===== config.mk =====
export PLATFORM = asap7
export DESIGN_NAME = apu_reg_sequencer
export DESIGN_NICKNAME = d
export VERILOG_FILES = /design/src/rtl/apu_pkg.sv /design/src/rtl/apu_cmd_fifo.sv /design/src/rtl/apu_reg_sequencer.sv
export SDC_FILE = /design/constraint.sdc
export NUM_CORES = 1
export LEC_CHECK = 0
export BUFFER_PORTS_ARGS = -buffer_cell BUFx2_ASAP7_75t_R
export CORE_MARGIN = 2
export CORE_UTILIZATION = 50
export CORNER = TC
export CTS_BUF_LIST = BUFx2_ASAP7_75t_R BUFx4_ASAP7_75t_R BUFx8_ASAP7_75t_R
export CTS_CLUSTER_SIZE = 24
export DETAILED_ROUTE_END_ITERATION = 10
export PLACE_DENSITY_LB_ADDON = 0.3
export SETUP_SLACK_MARGIN = 5.0
export SYNTH_ARGS = -nofsm -noshare
export SYNTH_HDL_FRONTEND = slang
export SYNTH_SLANG_ARGS = --single-unit

===== constraint.sdc =====
# times in ps, capacitances in fF
create_clock -name clk -period 1200 [get_ports clk]
set_input_delay 60 -clock clk [delete_from_list [all_inputs] [get_ports clk]]
set_output_delay 60 -clock clk [all_outputs]
set_load 0.5 [all_outputs]

===== src/rtl/apu_pkg.sv =====
// apu_pkg: shared types and constants for the APU register sequencer
//   APU_NUM_REGS / APU_ADDR_W size the register file; apu_cmd_t is one queued command;
//   seq_state_t is the sequencer FSM state.
package apu_pkg;
  localparam int APU_NUM_REGS = 32;
  localparam int APU_ADDR_W = 5;
  typedef struct packed {
    logic wait_f;
    logic [APU_ADDR_W-1:0] addr;
    logic [7:0] data;
  } apu_cmd_t;
  typedef enum logic [1:0] {IDLE, DECODE, WAIT} seq_state_t;
endpackage


===== src/rtl/apu_cmd_fifo.sv =====
// apu_cmd_fifo: DEPTH-entry command FIFO with head view, level and sync flush
//   clk/rst     clock, async active-high reset
//   flush       empties the FIFO on the next edge, blocks push/pop that cycle
//   push/push_cmd  write one command (ignored when full)
//   pop         advance the head (ignored when empty)
//   head        oldest entry; empty/full/level report occupancy
module apu_cmd_fifo
  import apu_pkg::*;
#(
  parameter int DEPTH = 8
) (
  input  logic clk,
  input  logic rst,
  input  logic flush,
  input  logic push,
  input  apu_cmd_t push_cmd,
  input  logic pop,
  output apu_cmd_t head,
  output logic empty,
  output logic full,
  output logic [$clog2(DEPTH):0] level
);
  localparam int AW = $clog2(DEPTH);
  localparam int LW = AW + 1;
  apu_cmd_t mem [DEPTH];
  logic [AW-1:0] wr_ptr, rd_ptr;
  logic do_push, do_pop;
  assign empty = level == '0;
  assign full = level == LW'(DEPTH);
  assign do_push = push && !full && !flush;
  assign do_pop = pop && !empty && !flush;
  assign head = mem[rd_ptr];
  always_ff @(posedge clk)
    if (do_push) mem[wr_ptr] <= push_cmd;
  always_ff @(posedge clk or posedge rst)
    if (rst) begin
      wr_ptr <= '0;
      rd_ptr <= '0;
      level <= '0;
    end else if (flush) begin
      wr_ptr <= '0;
      rd_ptr <= '0;
      level <= '0;
    end else begin
      wr_ptr <= wr_ptr + AW'(do_push);
      rd_ptr <= rd_ptr + AW'(do_pop);
      level <= level + LW'(do_push) - LW'(do_pop);
    end
endmodule


===== src/rtl/apu_reg_sequencer.sv =====
// apu_reg_sequencer: timed register-write scheduler feeding the APU register file
//   cmd_valid/cmd_ready/cmd_wait/cmd_addr/cmd_data  command port (write or quarter-frame wait)
//   flush         empties queue and aborts a wait; register contents kept
//   qfr_clk       quarter-frame clock, sampled through SYNC_STAGES flops
//   apu_reg_flat  32 x 8-bit registers, reg n at [8n+7:8n]
//   reg_wr_strobe one-hot, one-cycle pulse on each register write
//   busy / fifo_level  activity and queue occupancy
module apu_reg_sequencer
  import apu_pkg::*;
#(
  parameter int DEPTH = 8,
  parameter int SYNC_STAGES = 2
) (
  input  logic clk,
  input  logic rst,
  input  logic cmd_valid,
  output logic cmd_ready,
  input  logic cmd_wait,
  input  logic [APU_ADDR_W-1:0] cmd_addr,
  input  logic [7:0] cmd_data,
  input  logic flush,
  input  logic qfr_clk,
  output logic [8*APU_NUM_REGS-1:0] apu_reg_flat,
  output logic [APU_NUM_REGS-1:0] reg_wr_strobe,
  output logic busy,
  output logic [$clog2(DEPTH):0] fifo_level
);
  apu_cmd_t head, cur;
  seq_state_t state;
  logic empty, full, push, pop, qfr_rise;
  logic [7:0] wait_cnt;
  logic [SYNC_STAGES-1:0] sync;
  assign cmd_ready = !full && !flush;
  assign push = cmd_valid && cmd_ready;
  assign pop = state == IDLE && !empty && !flush;
  assign busy = state != IDLE || !empty;
  // sync[0] is the newest sample; a rise is seen between the last two stages
  assign qfr_rise = sync[SYNC_STAGES-2] && !sync[SYNC_STAGES-1];
  apu_cmd_fifo #(.DEPTH(DEPTH)) u_fifo (
    .clk(clk),
    .rst(rst),
    .flush(flush),
    .push(push),
    .push_cmd({cmd_wait, cmd_addr, cmd_data}),
    .pop(pop),
    .head(head),
    .empty(empty),
    .full(full),
    .level(fifo_level)
  );
  always_ff @(posedge clk or posedge rst)
    if (rst) sync <= '0;
    else sync <= {sync[SYNC_STAGES-2:0], qfr_clk};
  always_ff @(posedge clk or posedge rst)
    if (rst) begin
      state <= IDLE;
      cur <= '0;
      wait_cnt <= '0;
      apu_reg_flat <= '0;
      reg_wr_strobe <= '0;
    end else begin
      reg_wr_strobe <= '0;
      // a write already in DECODE completes even when flush arrives that cycle
      if (state == DECODE && !cur.wait_f) begin
        apu_reg_flat[{cur.addr, 3'b000} +: 8] <= cur.data;
        reg_wr_strobe <= APU_NUM_REGS'(1) << cur.addr;
      end
      if (flush) begin
        state <= IDLE;
        wait_cnt <= '0;
      end else
        case (state)
          IDLE:
            if (!empty) begin
              cur <= head;
              state <= DECODE;
            end
          DECODE:
            if (cur.wait_f && cur.data != 8'd0) begin
              wait_cnt <= cur.data;
              state <= WAIT;
            end else state <= IDLE;
          WAIT:
            if (qfr_rise) begin
              wait_cnt <= wait_cnt - 8'd1;
              if (wait_cnt == 8'd1) state <= IDLE;
            end
          default: state <= IDLE;
        endcase
    end
endmodule


# Word-level counts from Yosys, hierarchy flattened
# Memory sizes are Yosys's and may differ from the RTL's. A register that Yosys moved wholly into a read port is not among the register bits.
# Index checks and enable logic that the tools add are counted.
[word_totals] regBits=310 ram_bits=112 word_cells=70 mem_count=1
[mem_list] name="u_fifo.mem" depth=8 word_bits=14 rd=1 rd_clocked_by_memory_dff=1 wr=1 line="apu_cmd_fifo.sv:25" rtl="apu_cmd_t mem [DEPTH];"
[classes] n_addsub=6 eq_ne=8 n_shift=3 n_mux=17 n_bitwise=2 reduce_logical=25
[op_table] op="bitwise mux 256 bit" n=1
[op_table] op="variable shift 8 x 10 -> 256 bit, first input constant" n=1
[op_table] op="variable part select 8 x 10 -> 256 bit" n=1
[op_table] op="two-way mux 32 bit" n=1
[op_table] op="<< shifter 1 x 5 -> 32 bit, first input constant" n=1
[op_table] op="two-way mux 8 bit" n=3
[op_table] op="case mux 8 bit (2 select lines)" n=1
[op_table] op="logical AND 1 bit" n=11
[op_table] op="two-way mux 2 bit" n=5
[op_table] op="negation 8 -> 10 bit" n=1
[op_table] op="!= test 3 bit, second input constant" n=3
[op_table] op="AND reduction 3 bit" n=3
[op_table] op="equality test 8 x 1 -> 1 bit, second input constant" n=1
[op_table] op="nonzero test 8 bit" n=1
[op_table] op="subtractor 8 x 1 -> 8 bit, second input constant" n=1
[op_table] op="adder 3 x 1 -> 3 bit" n=2
[op_table] op="two-way mux 3 bit" n=2
[op_table] op="case mux 2 bit (3 select lines)" n=1
[op_table] op="logical NOT 1 bit" n=5
[op_table] op="adder 4 x 1 -> 4 bit" n=1
[op_table] op="equality test 4 bit, second input constant" n=1
[op_table] op="logical NOT 4 bit" n=1
[op_table] op="two-way mux 4 bit" n=1
[op_table] op="subtractor 4 x 1 -> 4 bit" n=1
[op_table] op="other kinds (9)" n=11

# Depth between registers and ports, before layout
# Gate-level depths: netlist of the first run.
[logic_depth] word_depth=9 mapped_depth=11 mapped_depth_nobuf=9

# Hierarchy
# Synthesis of the first run repeated with hierarchy kept, for this count alone.
[unflattened] hier_cells=2055 area_unflattened_um2=292.256
[by_module_without_submodules] module="apu_reg_sequencer" instances=1 cells_each=1404 area_each_um2=206.642 seq_area_each_um2=119.031
[by_module_without_submodules] module="apu_cmd_fifo" instances=1 cells_each=651 area_each_um2=85.614 seq_area_each_um2=36.450

# Worst setup path after synthesis of the first run
# Ideal clock, no wire load.
[synth_path] kind="register -> register" start="register u_fifo.level[1]" end="register u_fifo.level[2]" setup_time_ps=18.8 t_arrival_ps=344.0 required_ps=1181.2 path_slack_ps=837.2 stages_incl_launch_ff=11 n_path_buf=2 synth_period_minus_slack_ps=362.8 path_cell_list="DFFASRHQNx1 > AND4x1 > OR3x1 > BUFx3 > INVx2 > BUFx3 > NAND2x1 > FAx1 > XNOR2x2 > XNOR2x2 > AND2x2"
[synth_between] elab_chain_cells=9 elab_cells_between_ends=15 classes_between="2 x add/sub; 1 x eq/ne; 1 x mux; 11 x reduce/logical"
[synth_rtl] element="start, declared" line="apu_cmd_fifo.sv:21" rtl="output logic [$clog2(DEPTH):0] level"
[synth_rtl] element="start signal, assigned" line="apu_cmd_fifo.sv:47" rtl="level <= level + LW'(do_push) - LW'(do_pop);"
[synth_rtl] element="equality test 4 bit" line="apu_cmd_fifo.sv:29" rtl="assign full = level == LW'(DEPTH);"
[synth_rtl] element="logical NOT 1 bit" line="apu_cmd_fifo.sv:30, apu_reg_sequencer.sv:33"
[synth_rtl] element="logical AND 1 bit" line="apu_reg_sequencer.sv:33" rtl="assign cmd_ready = !full && !flush;"
[synth_rtl] element="logical AND 1 bit" line="apu_reg_sequencer.sv:34" rtl="assign push = cmd_valid && cmd_ready;"
[synth_rtl] element="logical AND 1 bit (2 in a row)" line="apu_cmd_fifo.sv:30" rtl="assign do_push = push && !full && !flush;"
[synth_rtl] element="adder 4 x 1 -> 4 bit" line="apu_cmd_fifo.sv:47"
[synth_rtl] element="subtractor 4 x 1 -> 4 bit *" line="apu_cmd_fifo.sv:47"
[synth_rtl] element="two-way mux 4 bit *" line="apu_cmd_fifo.sv:40" rtl="end else if (flush) begin"
# Mark *: on every way between the ends. The rest lies on a longest branch, timed or not.
# A chain may end at the register's enable or synchronous reset.

# Final worst setup path of the first run
[layout_path] start="register state[0]" end="register u_fifo.level[2]"
[layout_between] elab_chain_cells=7
[layout_rtl] element="start, declared" line="apu_reg_sequencer.sv:29" rtl="seq_state_t state;"
[layout_rtl] element="start signal, assigned" line="apu_reg_sequencer.sv:56" rtl="state <= IDLE;"
[layout_rtl] element="start signal, assigned" line="apu_reg_sequencer.sv:69" rtl="state <= IDLE;"
[layout_rtl] element="start signal, assigned" line="apu_reg_sequencer.sv:76" rtl="state <= DECODE;"
[layout_rtl] element="logical NOT 2 bit" line="apu_reg_sequencer.sv:35" rtl="assign pop = state == IDLE && !empty && !flush;"
[layout_rtl] element="logical AND 1 bit (2 in a row)" line="apu_reg_sequencer.sv:35"
[layout_rtl] element="logical AND 1 bit (2 in a row)" line="apu_cmd_fifo.sv:31" rtl="assign do_pop = pop && !empty && !flush;"
[layout_rtl] element="subtractor 4 x 1 -> 4 bit" line="apu_cmd_fifo.sv:47"
[layout_rtl] element="two-way mux 4 bit" line="apu_cmd_fifo.sv:40"
# No other way between the ends.

==> results of run 1 <==
layer usage:
layer,vias to the layer above,share of wire,global-route usage
M2,11000,0.35,0.240
M5,0,0.033,0.0216
M7,-,0,0
M1,7206,-,-
M3,1463,0.50,0.218
M4,247,0.12,0.0325
M6,0,0,0
cells in the mapped netlist (all sizes together) (2+ instances only):
cell       instances
OR4                9
NAND2            302
BUF              127
AND4              23
OR2                2
AOI22              3
OAI21              7
OR3               73
AND5               2
OA21             279
AO22               5
DFFHQN           112
OAI22              4
AND2              42
DFFASRHQN        324
AO21             129
AO32               2
INV              393
AO211              2
XNOR2              7
NOR2              79
OA211             57
AND3              29
OR5                4
worst max-delay path: cells and delay by family, from the launching register on:
kind / cells / cell delay, ps
simple gates: 4 / 163
flops: 1 / 98
xor+xnor: 2 / 71
buf+inv: 1 / 65
compound gates: 1 / 39
fa+ha+maj: 1 / 26
flip-flops by register name (all words and copies together) (netlist names):
register / count
wait_cnt: 8
u_fifo.mem: 112
state: 2
sync: 2
apu_reg_flat: 256
reg_wr_strobe: 32
u_fifo.rd_ptr: 3
cur: 14
u_fifo.level: 4
u_fifo.wr_ptr: 3
logic make-up (layout without fill, tap and decap cells):
group,count (synthesis),after routing,synth area share
DFF,436,436,0.540
other,1,324,0.000152
adders and majority gates,1,1,0.000709
and+or+nand+nor,567,567,0.177
AOI/OAI and AO/OA,491,491,0.174
xor gates and xnor gates,7,7,0.00390
buffers and inverters,520,834,0.104
placed cells by master, fill, tap and decap left out, types with 2 or more instances in the layout:
cell type    count
DFFASRHQNx1    324
NAND2x1        300
INVx3            3
AO32x1           2
AO211x2          2
OR2x2            2
AND4x1          17
INVx1          377
OR4x1            9
AOI22x1          3
XNOR2x2          7
BUFx3           17
OR3x1           72
AND4x2           6
TIEHIx1        324
BUFx8           67
AO21x1         129
OA21x2         279
NAND2x2          2
AND3x1          29
OAI22x1          4
OA211x2         57
NOR2x1          79
BUFx2          348
AND2x2          41
DFFHQNx1       112
AO22x1           5
INVx2           14
OR5x1            4
BUFx6f           3
INVx4            4
OAI21x1          7
power breakdown:
group	internal [mW]	switching [mW]
clock	0.209	0.153
sequential	0.552	0.0748
combinational	0.293	0.314
total	1.05	0.541
what timing repair did:
action	CTS	global route
hold buffers	7	4
gates resized for setup	0	0
endpoints found under the hold margin	19	6
endpoints found under the setup margin	0	0
per-stage QoR:
stage                     setup WS (ps)  area (sq um)   util
final                               715           334  0.588
after global routing                704           334  0.588
after CTS                           719           334  0.587
after detailed placement            724           319  0.562
after global placement              731           319  0.562
after floorplan                     241           302      -
layout make-up:
type,count,area share
Sequential cell,436,0.466
Multi-Input combinational cell,1066,0.306
Timing Repair Buffer,343,0.0763
Inverter,393,0.0526
Tie cell,324,0.0424
Clock buffer,92,0.0406
Tap cell,176,0.0154
Clock inverter,6,0.00122
worst min path at each step:
stage	from	endpoint	slack, ps
6_report	cmd_data[4]	u_fifo.mem[4][4]	6
5_1_grt	cmd_data[4]	u_fifo.mem[4][4]	0.04
4_1_cts	cmd_data[1]	u_fifo.mem[4][1]	0.03
3_5_place_dp	sync[0]	sync[1]	56
3_3_place_gp	sync[0]	sync[1]	56
2_1_floorplan	qfr_clk	sync[0]	50
==> flow_summary.ini, run 1 <==
[clock_network]
postCtsSetupBuffers = 0
cts_tree = built
clk_path_buf_depth = 3
numClockSinks = 436
clkTransAtPathRegs_ps = 16
cts-buffers-inserted = 52
cts_root_buf = BUFx8
clkLatencyLatePin_ps = 89
h-tree-depth = 2

[sta]
rsz0062_at_grt = no
drv_slew = 57
max_slew_margin = -0.0958
whs_ps = 6.38
tns_ps = 0
fmax_mhz = 2060
setup_viol = 0
min_period_ps = 485
fin_crit_sh = 0.404
final_hold_viol_count = 0
worstMarginPinSlew_ps = 351
fin_skew_ps = 6.26

[worst_setup_path]
required_ps = 1270
cp_max_fo = 18
ff2ff_path_depth = 9
setup.worst_path.start_class = flop
cp-endpoint = u_fifo.level[2]
worst_setup_path_end_kind = flop
worst-r2r-setup-slack_ps = 715
crit_chain = NAND2x1, OR3x1, INVx2, AO21x1, AND2x2, FAx1, XNOR2x2, XNOR2x2, AND2x2
cp.arrival_ps = 554
critPathKind = reg -> reg
critPathLaunch = state[0]
r2r_start = state[0]
cpMaxStageDelayCell = DFFASRHQNx1
slowest_delay_ps = 98
rr_endpoint = u_fifo.level[2]

[finish]
nFillCells = 2976
multi_input_area_sq_um = 102
num_antenna_cells = 0
ff_latch_area_sq_um = 155
finalNetCount = 2636
stdcell_count = 2836
area_growth_pct = 16.1
drive_above_1_share = 0.322

[drt]
vias = 19900
wl_m2_um = 2480
ant_nets = 0
wl_um = 7050
drt_pass1_iterations = 4
drt-initial-drc-count = 488
avgRoutedWirePerCell_um = 2.49
drc = 0
via_per_inst = 7.02
dr_wl_m3_um = 3490
route.m4.wl_um = 843

[die]
dieArea_sq_um = 783
die_w_um = 28.0
die_y_um = 28.0
boundaryPins = 313
core-area_sq_um = 568
rows = 88
start_util = 0.506

[power_and_ir_drop]
power_leakage_nw = 260
peakVddDrop_mv = 1.67
powerDensity_nw_per_um2 = 4780
total_power_mw = 1.60

[yosys]
synthArstFlopShare = 0.743
syn-mean-instance-area_sq_um = 0.142
syn_area_sq_um = 288
ys_ff_latch = 436
synth_flop_cell = DFFASRHQNx1
synthCells = 2023
synth.distinct_cells = 44
synth_top_area_share = 0.427
synth.area.top_cells = DFFASRHQNx1 (43%), DFFHQNx1 (11%), OA21x2 (9.9%)
synth_top_area_cell = DFFASRHQNx1
yosysWarnings = 1
ys_seq_area_frac = 0.540

[min_path]
hold-path-cell-count = 2
hold_class = in -> reg

[global_route]
grt_pass1_wl_um = 10400
grt_pass1_vias = 17200
grt_overflow_total = 0
grt_max_degree = 115
globalRouteTotalUtil = 0.105

[placed_design]
gp_routability_congestion = 0.573
place_hpwl_um = 5000
portBuffers = 312
placed_cells = 2727

[run_status]
status = finished with violations
violations = slew limit

[job]
max_cap_violations = 0
No activity file was read; power rests on OpenSTA's default activity.
==> run 2: changes to the inputs <==
==> constraint.sdc (replaced) <==
# times in ps, capacitances in fF
create_clock -name clk -period 390 [get_ports clk]
set_input_delay 19.5 -clock clk [delete_from_list [all_inputs] [get_ports clk]]
set_output_delay 19.5 -clock clk [all_outputs]
set_load 0.5 [all_outputs]
==> run 2 against run 1 <==
The flow now finishes without violations. Register-to-register slack lost 680 ps. Clock-buffer cell count shrank 10. Worst setup slack got worse by 680 ps. Non-clock buffer count rose by 90. Critical endpoint unchanged.
==> flow_summary.ini, run 2 (same netlist as run 1, synthesis figures left out) <==
[sta]
tns_ps = 0
fin_crit_sh = 0.908
fin_skew_ps = 6.63
max_slew_margin = 0.382
fmax_mhz = 2820
drv_slew = 0
rsz0062_at_grt = no
worstMarginPinSlew_ps = 198
setup_viol = 0
final_hold_viol_count = 0
min_period_ps = 354

[power_and_ir_drop]
powerDensity_nw_per_um2 = 14400
peakVddDrop_mv = 4.45
total_power_mw = 4.90
power_leakage_nw = 269

[die]
start_util = 0.506
core-area_sq_um = 568
boundaryPins = 313
dieArea_sq_um = 783
rows = 88
die_w_um = 28.0
die_y_um = 28.0

[clock_network]
clkTransAtPathRegs_ps = 16
cts-buffers-inserted = 52
numClockSinks = 436
cts_tree = built
postCtsHoldBufs = 69
clkLatencyLatePin_ps = 90
cts_root_buf = BUFx8
h-tree-depth = 2
postCtsSetupBuffers = 0
clk_path_buf_depth = 3

[drt]
drt-initial-drc-count = 632
dr_wl_m3_um = 3550
ant_nets = 0
via_per_inst = 7.04
vias = 20600
drc = 0
avgRoutedWirePerCell_um = 2.44
wl_um = 7110
wl_m2_um = 2380
drt_pass1_iterations = 4
route.m4.wl_um = 900

[worst_setup_path]
cp.arrival_ps = 426
crit_family = simple AND/OR/NAND/NOR gates
critPathLaunch = state[0]
cp_max_fo = 7
setup.worst_path.start_class = flop
path_buf_inv = 1
ff2ff_path_depth = 9
worst_setup_path_end_kind = flop
rr_endpoint = u_fifo.level[2]
slowest_delay_ps = 91
critPathKind = reg -> reg
worst-r2r-setup-slack_ps = 36
r2r_start = state[0]
required_ps = 462
crit_chain = NAND2x1, OR3x1, INVx2, AO21x1, AND2x2, FAx1, XNOR2x2, XNOR2x2, AND2x2
cpMaxStageDelayCell = DFFASRHQNx1
crit_cells = 9

[finish]
drive_above_1_share = 0.342
area_growth_pct = 18.3
largest_reg_flops = 256
regMostFlops = apu_reg_flat
largest_registers = apu_reg_flat (256), u_fifo.mem (112), reg_wr_strobe (32)
stdcell_count = 2921
final_common_cell = BUFx2
num_antenna_cells = 0
finalNetCount = 2726
mostFrequentLayoutCells = BUFx2 (401), INVx1 (379), DFFASRHQNx1 (324), TIEHIx1 (324), NAND2x1 (300)

[placed_design]
place_hpwl_um = 5060
gp_routability_congestion = 0.571
placed_cells = 2759
portBuffers = 312

[global_route]
grt_pass1_wl_um = 10500
grt_overflow_total = 0
grt_max_degree = 68
grt_pass1_vias = 17700
globalRouteTotalUtil = 0.106

[min_path]
hold_class = in -> async

[run_status]
status = complete, no violations

[job]
max_cap_violations = 0
run 2: changes by cell type in the layout (fill, tap and decap cells not counted), sizes merged:
| cell | previous run | this run |
|---|---|---|
| BUF | 435 | 515 |
| INV | 399 | 404 |
run 2: metal layers:
metal,track usage,part of all wire,vias up
M1,-,-,7380
M2,0.235,0.34,11300
M3,0.224,0.50,1572
M4,0.0309,0.13,275
M5,0.0269,0.039,4
M6,0,0,0
M7,0,0,-
run 2: area by class of cell:
class                      instances  area, sq um
tap                              176         5.13
clock buffer                      82         12.1
fill                            2860          228
multi-input combinational       1066          102
sequential                       436          155
clock inverter                    11        0.714
tie                              324         14.2
inverter                         393         17.6
timing repair buffer             433         32.8
run 2: through the flow:
stage	hold slack, ps	utilization	instance area (sq um)	setup slack [ps]
floorplan	9.12	-	302	27.2
global route	0.125	0.599	340	26.7
detailed placement	25.2	0.567	322	39.9
CTS	0.599	0.599	340	36.6
finish	1.06	0.599	340	36.0
global placement	25.2	0.567	322	44.0
run 2: power by group:
| part | switching [mW] | internal, mW | leakage (nW) |
|---|---|---|---|
| Clock | 0.467 | 0.583 | 16.6 |
| Sequential | 0.190 | 1.70 | 73.4 |
| Combinational | 1.03 | 0.937 | 179 |
run 2: how the worst max path moves through the flow:
| stage | slack [ps] | endpoint |
|---|---|---|
| 3_5_place_dp | 40 | u_fifo.level[2] |
| 4_1_cts | 37 | u_fifo.level[2] |
| 3_3_place_gp | 44 | u_fifo.level[2] |
| 5_1_grt | 27 | u_fifo.level[2] |
| 2_1_floorplan | 27 | u_fifo.level[2] |
| 6_report | 36 | u_fifo.level[2] |
run 2: worst register-to-register path: cells and delay by family, from the launching register on:
family                   cells  stage delay, ps
adder cells (fa/ha/maj)      1              24
AO/OA/AOI/OAI                1              25
XOR/XNOR                     2              69
AND/OR/NAND/NOR              4             116
buffers and inverters        1              13
flip-flops                   1              91
==> run 3: changes to the inputs <==
--- a/config.mk
+++ b/config.mk
@@ -13,6 +13,7 @@
 export CTS_CLUSTER_SIZE = 24
 export DETAILED_ROUTE_END_ITERATION = 10
 export PLACE_DENSITY_LB_ADDON = 0.3
+export RECOVER_POWER = 100
 export SETUP_SLACK_MARGIN = 5.0
 export SYNTH_ARGS = -nofsm -noshare
 export SYNTH_HDL_FRONTEND = slang
==> constraint.sdc (replaced) <==
# times in ps, capacitances in fF
create_clock -name clk -period 415 [get_ports clk]
set_input_delay 20.75 -clock clk [delete_from_list [all_inputs] [get_ports clk]]
set_output_delay 20.75 -clock clk [all_outputs]
set_load 0.5 [all_outputs]
==> run 3 against run 2 <==
Clock power about the same. Largest power group unchanged. The flow now finishes with violations (capacitance limit, slew limit). Critical path depth down 3. Die area is the same.
==> flow_summary.ini, run 3 (same netlist as run 1, synthesis figures left out) <==
[placed_design]
place_ws_ps = 53.0
placed_area_sq_um = 321
portBuffers = 312
place_hpwl_um = 5070
gp_routability_congestion = 0.595

[worst_setup_path]
cp-endpoint = apu_reg_flat[224]
slowest_delay_ps = 91
critPathKind = reg -> reg
required_ps = 483
worst-r2r-setup-slack_ps = 27
ff2ff_path_depth = 6
cp.arrival_ps = 457
rr_endpoint = apu_reg_flat[224]
critPathLaunch = state[1]
crit_chain = NAND2x2, OR5x1, OR3x1, INVx1, AND2x2, AO21x1
worst_setup_path_end_kind = flop
r2r_start = state[1]
cp_max_fo = 15
cpMaxStageDelayCell = DFFASRHQNx1
setup.worst_path.start_class = flop

[power_and_ir_drop]
peakVddDrop_mv = 5.03
power_leakage_nw = 265
powerDensity_nw_per_um2 = 13800

[clock_network]
cts_tree = built
clkLatencyLatePin_ps = 90
clk_path_buf_depth = 3
numClockSinks = 436
postCtsSetupBuffers = 0
clkTransAtPathRegs_ps = 15
h-tree-depth = 2
cts-buffers-inserted = 51
cts-resized-gates = 0
cts_root_buf = BUFx8

[drt]
vias = 20400
via_per_inst = 7.03
wl_um = 7160
drc = 0
avgRoutedWirePerCell_um = 2.46
ant_nets = 0
drt_pass1_iterations = 4
drt-initial-drc-count = 549

[finish]
mostFrequentLayoutCells = BUFx2 (410), INVx1 (391), DFFASRHQNx1 (324), TIEHIx1 (324), NAND2x1 (300)
largest_reg_flops = 256
drive_above_1_share = 0.333
largest_registers = apu_reg_flat (256), u_fifo.mem (112), reg_wr_strobe (32)
final_common_cell = BUFx2
num_antenna_cells = 0
finalNetCount = 2709
regMostFlops = apu_reg_flat
postLayoutCellArea_sq_um = 339
area_growth_pct = 18.0

[run_status]
violations = capacitance limit, slew limit
status = finished with violations

[sta]
max_slew_margin = -0.522
final_hold_viol_count = 0
fin_skew_ps = 7.95
whs_ps = 9.24
fmax_mhz = 2580
setup_viol = 0
worstMarginPinSlew_ps = 487
drv_slew = 52
rsz0062_at_grt = no
tns_ps = 0
min_period_ps = 388
setup_slack_ps = 26.8
fin_crit_sh = 0.935

[die]
start_util = 0.506
dieArea_sq_um = 783
die_y_um = 28.0
boundaryPins = 313
die_w_um = 28.0
rows = 88
core-area_sq_um = 568

[job]
max_cap_violations = 1

[min_path]
hp-start = cmd_valid
hold-path-cell-count = 5
hold_class = in -> reg

[global_route]
grt_max_degree = 115
grt_pass1_vias = 17600
grt_pass1_wl_um = 10500
globalRouteTotalUtil = 0.106
grt_overflow_total = 0
[run 3: what timing repair did]
action,CTS,global route
hold buffers,70,0
setup endpoints to repair,0,0
endpoints found under the hold margin,204,0
[run 3: critical path, delay by kind of cell, from the launching register on]
kind / cells / cell delay (ps)
flip-flops: 1 / 91
AND/OR/NAND/NOR: 4 / 195
AO/OA/AOI/OAI: 1 / 17
buffers and inverters: 1 / 62
[run 3: power breakdown]
part           switching (mW)  leakage [nW]  internal (mW)
logic                   0.954           173          0.869
clock network           0.448          18.9          0.625
registers               0.188          73.4           1.59
total                    1.59           265           3.09
[run 3: per-layer routing]
layer  vias up  wire length (um)  GRT usage
M3        1532              3580      0.225
M4         264               892     0.0325
M7           -                11    0.00142
M2       11300              2410      0.234
M6           2                 0          0
M1        7351                 -          -
M5           6               261     0.0238
[run 3: area by class of cell]
type | instances | area, sq um
Inverter | 393 | 17.3
Sequential cell | 436 | 155
Fill cell | 2865 | 229
Clock inverter | 11 | 0.948
Tie cell | 324 | 14.2
Multi-Input combinational cell | 1066 | 102
Timing Repair Buffer | 417 | 30.8
Tap cell | 176 | 5.13
Clock buffer | 85 | 13.6
[run 3: how the worst min path moves through the flow]
stage / end / slack, ps
after floorplan: sync[0] / 10
after global placement: sync[0] / 27
after detailed placement: sync[0] / 27
after CTS: reg_wr_strobe[0] / 3
after global routing: u_fifo.level[3] / 5
final: u_fifo.level[3] / 9
[run 3: stage by stage]
step                       util  total power [mW]  instances
after floorplan               -              3.05       2346
after global placement    0.564              3.59       2742
after detailed placement  0.564              3.62       2742
after CTS                 0.599              4.69       2908
after global routing      0.597              4.83       2908
final                     0.597              4.68       2908
